**src/rtl/led_fade_pwm_pkg.sv**
```systemverilog
`default_nettype none
// ============================================================================
// Module      : led_pkg
// Description : Shared widths and constants for the LED fade/PWM output stage.
// Revision    : 1.0
// ============================================================================
package led_pkg;

    localparam int LEVEL_W    = 8;
    localparam int PWM_PERIOD = 255;

    typedef logic [LEVEL_W-1:0] level_t;

    localparam level_t LEVEL_MAX = 8'd255;

endpackage
`default_nettype wire

```
**src/rtl/led_fade_pwm_channel.sv**
```systemverilog
`default_nettype none
// ============================================================================
// Module      : led_fade_channel
// Description : One LED channel: saturating up/down brightness level plus the
//               registered PWM comparator.
// Revision    : 1.0
// ============================================================================
module led_fade_channel
    import led_pkg::*;
(
    input  logic   clk,
    input  logic   rst,
    input  logic   enable,
    input  logic   step_tick,
    input  logic   req,
    input  level_t pwm_cnt,
    output level_t level,
    output logic   at_target,
    output logic   pwm
);

    level_t r_level;
    logic   r_pwm;
    level_t w_target;

    // Disabled channels aim for dark so the settled flag reflects the forced state.
    assign w_target  = (enable && req) ? LEVEL_MAX : '0;
    assign at_target = (r_level == w_target);

    always_ff @(posedge clk or posedge rst) begin
        if (rst) begin
            r_level <= '0;
        end else if (!enable) begin
            r_level <= '0;
        end else if (step_tick) begin
            if (r_level < w_target) begin
                r_level <= r_level + LEVEL_W'(1);
            end else if (r_level > w_target) begin
                r_level <= r_level - LEVEL_W'(1);
            end
        end
    end

    always_ff @(posedge clk or posedge rst) begin
        if (rst) begin
            r_pwm <= 1'b0;
        end else begin
            r_pwm <= (r_level > pwm_cnt);
        end
    end

    assign level = r_level;
    assign pwm   = r_pwm;

endmodule
`default_nettype wire

```
**src/rtl/led_fade_pwm.sv**
```systemverilog
`default_nettype none
// ============================================================================
// Module      : led_fade_pwm
// Description : Turns on/off LED requests into linear brightness fades rendered
//               as 255-cycle PWM on the LED pins.
// Revision    : 1.0
// ============================================================================
module led_fade_pwm
    import led_pkg::*;
#(
    parameter int N        = 8,
    parameter int STEP_DIV = 25_000
) (
    input  logic         clk,
    input  logic         rst,
    input  logic [N-1:0] leds_in,
    input  logic         enable,
    output logic [N-1:0] pwm_out,
    output logic         settled
);

    localparam int                 c_DIV_W    = (STEP_DIV > 1) ? $clog2(STEP_DIV) : 1;
    localparam logic [c_DIV_W-1:0] c_DIV_LAST = c_DIV_W'(STEP_DIV - 1);
    localparam level_t             c_PWM_LAST = level_t'(PWM_PERIOD - 1);

    logic [N-1:0]         r_req;
    logic [c_DIV_W-1:0]   r_div;
    level_t               r_pwm_cnt;
    logic                 r_settled;
    logic                 w_step_tick;
    logic [N-1:0]         w_at_target;
    // Per-channel levels are exposed for observation only.
    logic [N*LEVEL_W-1:0] w_level_unused;

    // Same-clock source: a single register stage is enough.
    always_ff @(posedge clk or posedge rst) begin
        if (rst) begin
            r_req <= '0;
        end else begin
            r_req <= leds_in;
        end
    end

    always_ff @(posedge clk or posedge rst) begin
        if (rst) begin
            r_div <= '0;
        end else if (!enable || (r_div == c_DIV_LAST)) begin
            r_div <= '0;
        end else begin
            r_div <= r_div + c_DIV_W'(1);
        end
    end

    assign w_step_tick = enable && (r_div == c_DIV_LAST);

    always_ff @(posedge clk or posedge rst) begin
        if (rst) begin
            r_pwm_cnt <= '0;
        end else if (r_pwm_cnt == c_PWM_LAST) begin
            r_pwm_cnt <= '0;
        end else begin
            r_pwm_cnt <= r_pwm_cnt + LEVEL_W'(1);
        end
    end

    generate
        for (genvar i = 0; i < N; i++) begin : g_ch
            led_fade_channel u_ch (
                .clk       (clk),
                .rst       (rst),
                .enable    (enable),
                .step_tick (w_step_tick),
                .req       (r_req[i]),
                .pwm_cnt   (r_pwm_cnt),
                .level     (w_level_unused[i*LEVEL_W +: LEVEL_W]),
                .at_target (w_at_target[i]),
                .pwm       (pwm_out[i])
            );
        end
    endgenerate

    always_ff @(posedge clk or posedge rst) begin
        if (rst) begin
            r_settled <= 1'b1;
        end else begin
            r_settled <= &w_at_target;
        end
    end

    assign settled = r_settled;

endmodule
`default_nettype wire
```
**config.mk**
```make
export PLATFORM = asap7
export DESIGN_NAME = led_fade_pwm
export DESIGN_NICKNAME = d
export VERILOG_FILES = /design/src/rtl/led_fade_pwm_pkg.sv /design/src/rtl/led_fade_pwm_channel.sv /design/src/rtl/led_fade_pwm.sv
export SDC_FILE = /design/constraint.sdc
export NUM_CORES = 1
export LEC_CHECK = 0
export BUFFER_PORTS_ARGS = -buffer_cell BUFx2_ASAP7_75t_R
export CAP_MARGIN = 20
export CORE_MARGIN = 1.2
export CORE_UTILIZATION = 45
export CORNER = BC
export CTS_CLUSTER_DIAMETER = 40
export CTS_CLUSTER_SIZE = 8
export DETAILED_ROUTE_END_ITERATION = 8
export GPL_TIMING_DRIVEN = 0
export PLACE_DENSITY = 0.62
export SYNTH_ARGS = -nofsm -noshare
export SYNTH_HDL_FRONTEND = slang
export SYNTH_SLANG_ARGS = --single-unit
```
**constraint.sdc**
```tcl
# times in ps, capacitances in fF
create_clock -name clk -period 485 [get_ports clk]
set_input_delay 48.5 -clock clk [delete_from_list [all_inputs] [get_ports clk]]
set_output_delay 48.5 -clock clk [all_outputs]
set_load 2 [all_outputs]
```
==> results of run 1 <==
[cell usage in the layout (no fill, tap or decap), drive strengths merged, types with 3 or more instances in the layout]
cell type  netlist  routed
AOI21           10      10
MAJ             18      18
AOI22            8       8
AO22            12      12
OA222            4       4
OR5             10      10
NAND2           59      59
AO32            15      15
INV            124     130
NOR3             3       3
DFFASRHQN      104     104
NOR2            29      29
AND4            22      22
AO21            70      70
FA               8       8
OR4             32      32
XNOR2           40      40
BUF             62     102
OA21            26      26
TIEHI            1     104
AND2            56      56
OR2             18      18
OA22             4       4
OR3             48      48
AND3            52      52
XOR2             9       9
OAI21           28      28
OAI22           19      19
OA31             4       4
AND5             3       3
OA211           19      19
[metrics by stage]
step	instances	hold WS (ps)	worst slack [ps]	util, %
4_1_cts	1193	1.911	175.2	50.82
2_1_floorplan	1029	38.53	164.8	-
3_3_place_gp	1166	45.44	70.46	49.57
6_report	1193	3.153	171.5	50.82
5_1_grt	1193	0.4949	161.4	50.82
3_5_place_dp	1169	45.36	161.5	49.95
[power by group through the flow]
stage | clock network (W) | registers, W | logic (W)
2_1_floorplan | 0 | 0.000194 | 0.0000601
3_3_place_gp | 0 | 0.000194 | 0.0000698
3_5_place_dp | 0 | 0.000194 | 0.0000734
4_1_cts | 0.000188 | 0.000188 | 0.0000749
5_1_grt | 0.000198 | 0.000188 | 0.0000792
6_report | 0.000185 | 0.000188 | 0.0000752
[timing repair]
item / CTS / global route
hold endpoints to repair: 8 / 0
hold buffers: 8 / 0
gates resized for setup: 0 / 0
[layer usage]
metal / up-vias / wire length (µm) / track usage, %
M1: 3386 / - / -
M7: - / 0 / 0
M6: 0 / 0 / 0
M3: 474 / 1289 / 18.74
M2: 5140 / 1035 / 22.14
M4: 40 / 186 / 1.452
M5: 0 / 39 / 1.456
[state kept, by name, summed over array words and instances, names as in the netlist]
register,cells
g_ch.u_ch.level,64
g_ch.u_ch.pwm,8
r_div,15
r_pwm_cnt,8
r_req,8
settled,1
[logic make-up after synthesis]
group | share of synthesized area, %
AND/OR/NAND/NOR | 25.80
AO/OA/AOI/OAI | 22.29
buffers and inverters | 8.477
flip-flops | 33.37
XOR/XNOR | 6.651
adder cells (fa/ha/maj) | 3.381
other | 0.03702
[path summary, 6_finish.rpt]
check,from,end,slack (ps)
max in group asynchronous,rst,g_ch[3].u_ch.level[6],359
min,leds_in[5],r_req[5],3
min reg2reg,g_ch[3].u_ch.level[7],g_ch[3].u_ch.level[7],46
max reg2reg,g_ch[7].u_ch.level[6],g_ch[7].u_ch.level[6],172
max,g_ch[7].u_ch.level[6],g_ch[7].u_ch.level[6],172
min in group asynchronous,rst,g_ch[0].u_ch.level[3],11
[area by class of cell]
cell class / instances / area [µm²] / share of cell area (%)
Buffer: 62 / 4.593 / 3.514
Clock inverter: 6 / 0.5103 / 0.3904
Timing Repair Buffer: 30 / 2.931 / 2.242
Tap cell: 118 / 3.441 / 2.632
Clock buffer: 10 / 1.152 / 0.8812
Sequential cell: 104 / 39.42 / 30.16
Multi-Input combinational cell: 635 / 68.67 / 52.54
Tie cell: 104 / 4.549 / 3.480
Inverter: 124 / 5.438 / 4.161
==> flow_summary.ini, run 1 <==
[cells_and_area]
layout-drive-gt1-share_pct = 29.02
fin_area_um2 = 130.7
diodes = 0
area_growth_pct = 10.62
nFillCells = 1427
nets = 1089

[power]
swShare_pct = 37.32
powerDensity_nw_per_um2 = 3430
ir_drop_v = 0.001871
total_power_w = 0.0004483
p_int_w = 0.0002809
p_switching_w = 0.0001673
p_leak_nw = 76.06
p_clk_share_pct = 41.4
seq_power_share_pct = 41.8
power_frac_comb_pct = 16.8

[logic_synthesis]
ys_top_cells_by_area = DFFASRHQNx1 33%, XNOR2x2 5.4%, AO21x1 5.2%
syn_area_um2 = 118.2
synth_common_cells = 124 x INVx1, 104 x DFFASRHQNx1, 70 x AO21x1, 61 x BUFx2, 59 x NAND2x1
synth-seq-area-share_pct = 33.37
synthCells = 926
yosys.area.top_type = DFFASRHQNx1
ys.flop_type = DFFASRHQNx1
yosys_warnings = 1
synth-seq-cells = 104
synth_top_area_share_pct = 33.37
async_flop_share_pct = 100.0
synth_most_common_cell = INVx1
avgSynthCellArea_um2 = 0.1276
yosysUniqueCellTypes = 39

[timing]
slew_viol_final = 0
slew_headroom_pct = 65.69
finalCritPeriodShare_pct = 64.63
rsz0062_at_grt = no
finalSetupTns_ps = 0
finalHoldViolations = 0
setup_violations = 0
worstMarginPinSlew_ps = 109.8
max_clock_freq_ghz = 3.190
period_minus_slack_ps = 313.5
clock_skew_ps = 8.342

[routing]
totalWireLength_um = 2550
vias = 9040
drc_errors = 0
ant_nets = 0
via_per_inst = 7.578
wire_per_inst_um = 2.137
firstDrtPassIters = 4
drt_iter0_drc = 185

[critical_path]
r2r_cells = 12
worstPathRequired_ps = 534
crit_type = reg -> reg
path_buf_inv = 3
crit_arrival_ps = 363
slowest_stage = DFFASRHQNx1
cp-start-kind = register
cp_slowest_stage_delay_ps = 41
worstPathCellList = BUFx2, OR5x1, NOR2x1, NOR2x1, INVx1, FAx1, OR3x1, OR4x1, INVx1, OR3x1, AO21x1, OAI21x1
critPathMaxFanout = 9
worstSetupEndpointType = register
path_delay_family = simple AND/OR/NAND/NOR gates
crit_cells = 12

[cts]
clk_pin_slew_ps = 31
clock-sinks = 104
htreeDepth = 3
clockBufferDepth = 2
clock-root-buffer = BUFx4
clk_latency_ps = 55
cts_buffers = 9
cts_tree = built
cts_setup_buffers = 0

[placed_design]
gp_congestion = 0.5710
hpwlAfterDp_um = 1854
post_dp_cell_area_um2 = 128.5
io_buffer_count = 19

[hold_path]
hold_depth = 2
hp-class = in -> reg

[job]
max-cap-violations = 0

[floorplanning]
initial_core_util_pct = 45.94
die_x_um = 18.60
die_area_um2 = 346.1
num_rows = 59
core-area_um2 = 257.2
die_h_um = 18.60
io_pins = 20

[global_routing]
track_usage_pct = 9.007
grt_max_degree = 30
overflow = 0
grt_pass1_vias = 8010
grt_pass1_wl_um = 4065

[run_status]
run_status = completed
No activity file was read; power rests on OpenSTA's default activity.
==> run 2: changes to the inputs <==
- clock period: 485 -> 310 ps (I/O delays scaled with it)
==> flow_summary.ini, run 2 (synthesized netlist as in run 1, its figures left out) <==
[cts]
clk_latency_ps = 54
clk_pin_slew_ps = 24
cts_buffers = 9
htreeDepth = 3
clock-sinks = 104
clockBufferDepth = 2
clock-root-buffer = BUFx4
cts_tree = built

[run_status]
run_status = completed

[critical_path]
r2r-start = g_ch[3].u_ch.level[4]
cp-start-kind = register
path_buf_inv = 3
worstPathCellList = BUFx2, OR4x1, NOR2x1, NOR2x1, INVx2, FAx1, BUFx2, XNOR2x2, OR3x1, XNOR2x2, AND2x2
cp_slowest_stage_delay_ps = 41
worstPathRequired_ps = 347
worstSetupEndpointType = register
slowest_stage = DFFASRHQNx1
crit_arrival_ps = 339
critPathMaxFanout = 9
path_delay_family = simple AND/OR/NAND/NOR gates
crit_type = reg -> reg
startpoint = g_ch[3].u_ch.level[4]

[cells_and_area]
layout_commonest_cell = INVx1
seq_area_um2 = 39.42
area_growth_pct = 11.81
multi_input_area_um2 = 68.79
largest_reg_flops = 64
nFillCells = 1433
diodes = 0
layout-drive-gt1-share_pct = 30.59
fin_area_um2 = 132.1
final_cells = 1210
nets = 1106
layout.cells.most_common_list = 120 x INVx1, 105 x BUFx2, 104 x DFFASRHQNx1, 104 x TIEHIx1, 70 x AO21x1

[timing]
finalHoldViolations = 0
finalSetupTns_ps = 0
setup_violations = 0
slew_headroom_pct = 65.69
slew_viol_final = 0
clock_skew_ps = 6.503
rsz0062_at_grt = no
finalCritPeriodShare_pct = 97.33
period_minus_slack_ps = 301.7
worstMarginPinSlew_ps = 109.8
max_clock_freq_ghz = 3.314
whs_ps = 5.616

[routing]
drt_iter0_drc = 216
firstDrtPassIters = 4
totalWireLength_um = 2560
vias = 9091
ant_nets = 0
drc_errors = 0
wire_per_inst_um = 2.116
via_per_inst = 7.513

[placed_design]
hpwlAfterDp_um = 1854
gp_congestion = 0.5710
post_dp_cell_area_um2 = 128.5
io_buffer_count = 19
placed_cells = 1169

[power]
powerDensity_nw_per_um2 = 5357
total_power_w = 0.0007077
p_leak_nw = 76.95
ir_drop_v = 0.002959

[floorplanning]
die_x_um = 18.60
initial_core_util_pct = 45.94
die_area_um2 = 346.1
io_pins = 20
num_rows = 59
die_h_um = 18.60
core-area_um2 = 257.2

[global_routing]
grt_pass1_wl_um = 4094
overflow = 0
grt_max_degree = 30
grt_pass1_vias = 8084
track_usage_pct = 9.051

[hold_path]
hp-class = in -> async

[job]
max-cap-violations = 0
-- run 2: metrics by stage --
step,utilization [%],setup slack [ps]
floorplan,-,7.339
global placement,49.57,-87.04
finish,51.36,8.281
detailed placement,49.95,1.790
global route,51.36,1.844
CTS,51.30,0.2142
-- run 2: layout make-up --
cell class	count	share of cell area (%)
Clock inverter	6	0.3863
Clock buffer	10	0.8719
Multi-Input combinational cell	635	52.07
Inverter	124	4.150
Tap cell	118	2.605
Tie cell	104	3.443
Timing Repair Buffer	47	3.156
Buffer	62	3.476
Sequential cell	104	29.84
-- run 2: path summary, 6_finish.rpt --
kind	to	slack [ps]	cells after the start
worst max register to register	g_ch[3].u_ch.level[2]	8	11
min in group clk	r_req[5]	10	4
worst max-delay path	g_ch[3].u_ch.level[2]	8	11
max in group asynchronous	g_ch[6].u_ch.pwm	190	6
worst min register to register	g_ch[0].u_ch.level[0]	46	1
worst min-delay path	g_ch[0].u_ch.level[3]	6	3
-- run 2: worst register-to-register path: stages, from the launching register on --
cell and delay [ps]:
DFFASRHQNx1 41, BUFx2 23, OR4x1 37, NOR2x1 16, NOR2x1 28, INVx2 21
FAx1 16, BUFx2 26, XNOR2x2 22, OR3x1 22, XNOR2x2 21, AND2x2 14
-- run 2: what timing repair did --
| action | 4_1_cts | 5_1_grt |
|---|---|---|
| resized for setup | 0 | 5 |
| setup buffers | 0 | 0 |
| setup endpoints to repair | 0 | 8 |
| hold buffers | 25 | 0 |
| hold endpoints to repair | 21 | 0 |
-- run 2: routing by layer --
layer | routed length [µm] | global-route usage [%]
M5 | 37 | 1.456
M3 | 1305 | 18.95
M7 | 0 | 0
M4 | 183 | 1.384
M2 | 1034 | 22.18
M6 | 0 | 0
-- run 2: report_power, final --
part | switching (W) | internal, W
Clock | 0.000187 | 0.000104
Combinational | 0.0000743 | 0.0000487
Sequential | 0.00000322 | 0.000290
==> run 3: changes to the inputs <==
- ABC_AREA: unset -> 1
- clock period: 310 -> 380 ps (I/O delays scaled with it)
==> flow_summary.ini, run 3 <==
[cts]
cts_tree = built
cts_buffers = 9
ctsHoldBuffers = 16
clk_latency_ps = 53
clockBufferDepth = 2
clk_pin_slew_ps = 25
clock-root-buffer = BUFx4
htreeDepth = 3
ctsResizeCount = 0
cts_setup_buffers = 0
clock-sinks = 104

[cells_and_area]
largest_reg_flops = 64
final_cells = 1301
layout.cells.most_common_list = 165 x INVx1, 120 x NAND2x1, 104 x DFFASRHQNx1, 104 x TIEHIx1, 103 x NOR2x1
layout-drive-gt1-share_pct = 21.12
nets = 1193
nFillCells = 1510
diodes = 0
multi_input_area_um2 = 75.93
fin_area_um2 = 140.1
area_growth_pct = 10.59
layout_commonest_cell = INVx1
utilization_pct = 50.97
seq_area_um2 = 39.42

[global_routing]
overflow = 0
gr-usage-m4_pct = 1.495
grt_pass1_wl_um = 4061
grt_pass1_vias = 8009
m3_usage_pct = 17.94
grt.busiest_layer = M2
gr-usage-m2_pct = 21.00
track_usage_pct = 8.572
grt_max_degree = 38

[critical_path]
rrSetupSlack_ps = 114
r2r-start = g_ch[5].u_ch.level[2]
critPathMaxFanout = 10
worstPathRequired_ps = 418
timing.rr.end = g_ch[5].u_ch.level[4]
cp-start-kind = register
crit_arrival_ps = 304
crit_type = reg -> reg
r2r_cells = 11
worstSetupEndpointType = register

[floorplanning]
io_pins = 20
die_h_um = 19.18
num_rows = 61
initial_core_util_pct = 46.09
die_x_um = 19.18
core-area_um2 = 274.8
die_area_um2 = 367.8

[run_status]
run_status = completed

[placed_design]
gp_congestion = 0.5490
io_buffer_count = 19
post_dp_cell_area_um2 = 136.8
placed_cells = 1269
hpwlAfterDp_um = 1905

[routing]
via_per_inst = 6.919
wire_per_inst_um = 1.957
drt_iter0_drc = 219
ant_nets = 0
firstDrtPassIters = 4
totalWireLength_um = 2546
vias = 9001
drc_errors = 0

[logic_synthesis]
synthCells = 1023
synth-seq-area-share_pct = 31.12
synth_most_common_cell = INVx1
syn_area_um2 = 126.7
avgSynthCellArea_um2 = 0.1238
ys_top_cells_by_area = DFFASRHQNx1 31%, NAND2x1 8.3%, OAI21x1 7.2%
async_flop_share_pct = 100.0
yosysUniqueCellTypes = 39
synth_common_cells = 166 x INVx1, 120 x NAND2x1, 104 x DFFASRHQNx1, 103 x NOR2x1, 78 x OAI21x1
synth-seq-cells = 104
yosys.area.top_type = DFFASRHQNx1
ys.flop_type = DFFASRHQNx1
yosys_warnings = 1
synth_top_area_share_pct = 31.12

[power]
powerDensity_nw_per_um2 = 4532
total_power_w = 0.0006349
ir_drop_v = 0.002942
p_leak_nw = 80.20

[timing]
slew_viol_final = 0
worstMarginPinSlew_ps = 117.6
whs_ps = 4.068
slew_headroom_pct = 63.24
rsz0062_at_grt = no
period_minus_slack_ps = 265.5
clock_skew_ps = 5.363
finalHoldViolations = 0
setup_violations = 0
max_clock_freq_ghz = 3.766
finalCritPeriodShare_pct = 69.88

[job]
max-cap-violations = 0

[hold_path]
hp-class = in -> async
-- run 3: cell type report --
type / instances / share of cell area [%]
Multi-Input combinational cell: 697 / 54.20
Tap cell: 122 / 2.540
Tie cell: 104 / 3.247
Clock inverter: 6 / 0.7077
Buffer: 46 / 2.446
Inverter: 175 / 5.610
Sequential cell: 104 / 28.14
Clock buffer: 10 / 0.8222
Timing Repair Buffer: 37 / 2.279
-- run 3: where the power goes --
part | switching (W) | leakage [nW] | total [W] | internal (W)
clock | 0.000156 | 1.36 | 0.000243 | 0.0000872
sequential | 0.00000378 | 10.6 | 0.000244 | 0.000240
combinational | 0.0000909 | 68.2 | 0.000148 | 0.0000570
total | 0.000251 | 80.2 | 0.000635 | 0.000384
-- run 3: critical path, cell delays in order (launching register included) --
cell,delay [ps]
DFFASRHQNx1,58
INVx1,28
NAND3x1,21
OAI21x1,11
BUFx3,25
FAx1,19
INVx1,14
OAI21x1,10
NOR2x1,14
AO21x1,21
AND2x2,17
OAI22x1,8
-- run 3: cell families after synthesis --
kind of cell	count (synthesis)	synth area share [%]
AOI/OAI and AO/OA	256	23.66
buffers and inverters	221	8.897
adders and majority gates	11	1.600
other	1	0.03453
DFF	104	31.12
xor gates and xnor gates	63	8.011
and+or+nand+nor	367	26.67
-- run 3: how the worst max path moves through the flow --
stage | startpoint | to | slack, ps | depth (start not counted)
after floorplan | rst | settled | 70 | 1
after global placement | rst | settled | -17 | 2
after detailed placement | enable | g_ch[0].u_ch.level[4] | 116 | 12
after CTS | r_div[11] | g_ch[5].u_ch.level[7] | 115 | 10
after global routing | g_ch[5].u_ch.level[2] | g_ch[5].u_ch.level[4] | 103 | 11
final | g_ch[5].u_ch.level[2] | g_ch[5].u_ch.level[4] | 114 | 11
-- run 3: metal layers --
layer / part of all wire [%] / up-vias / wire, µm
M7: 0 / - / 0
M6: 0 / 0 / 0
M5: 1.0 / 0 / 26
M4: 5.8 / 22 / 147
M3: 51 / 346 / 1300
M2: 42 / 5141 / 1071
M1: - / 3492 / -
-- run 3: metrics by stage --
step	TNS (ps)	worst slack, ps
6_report	0	114.5
5_1_grt	0	103.2
4_1_cts	0	115.2
3_5_place_dp	0	115.6
3_3_place_gp	-17.43	-17.43
2_1_floorplan	0	70.34
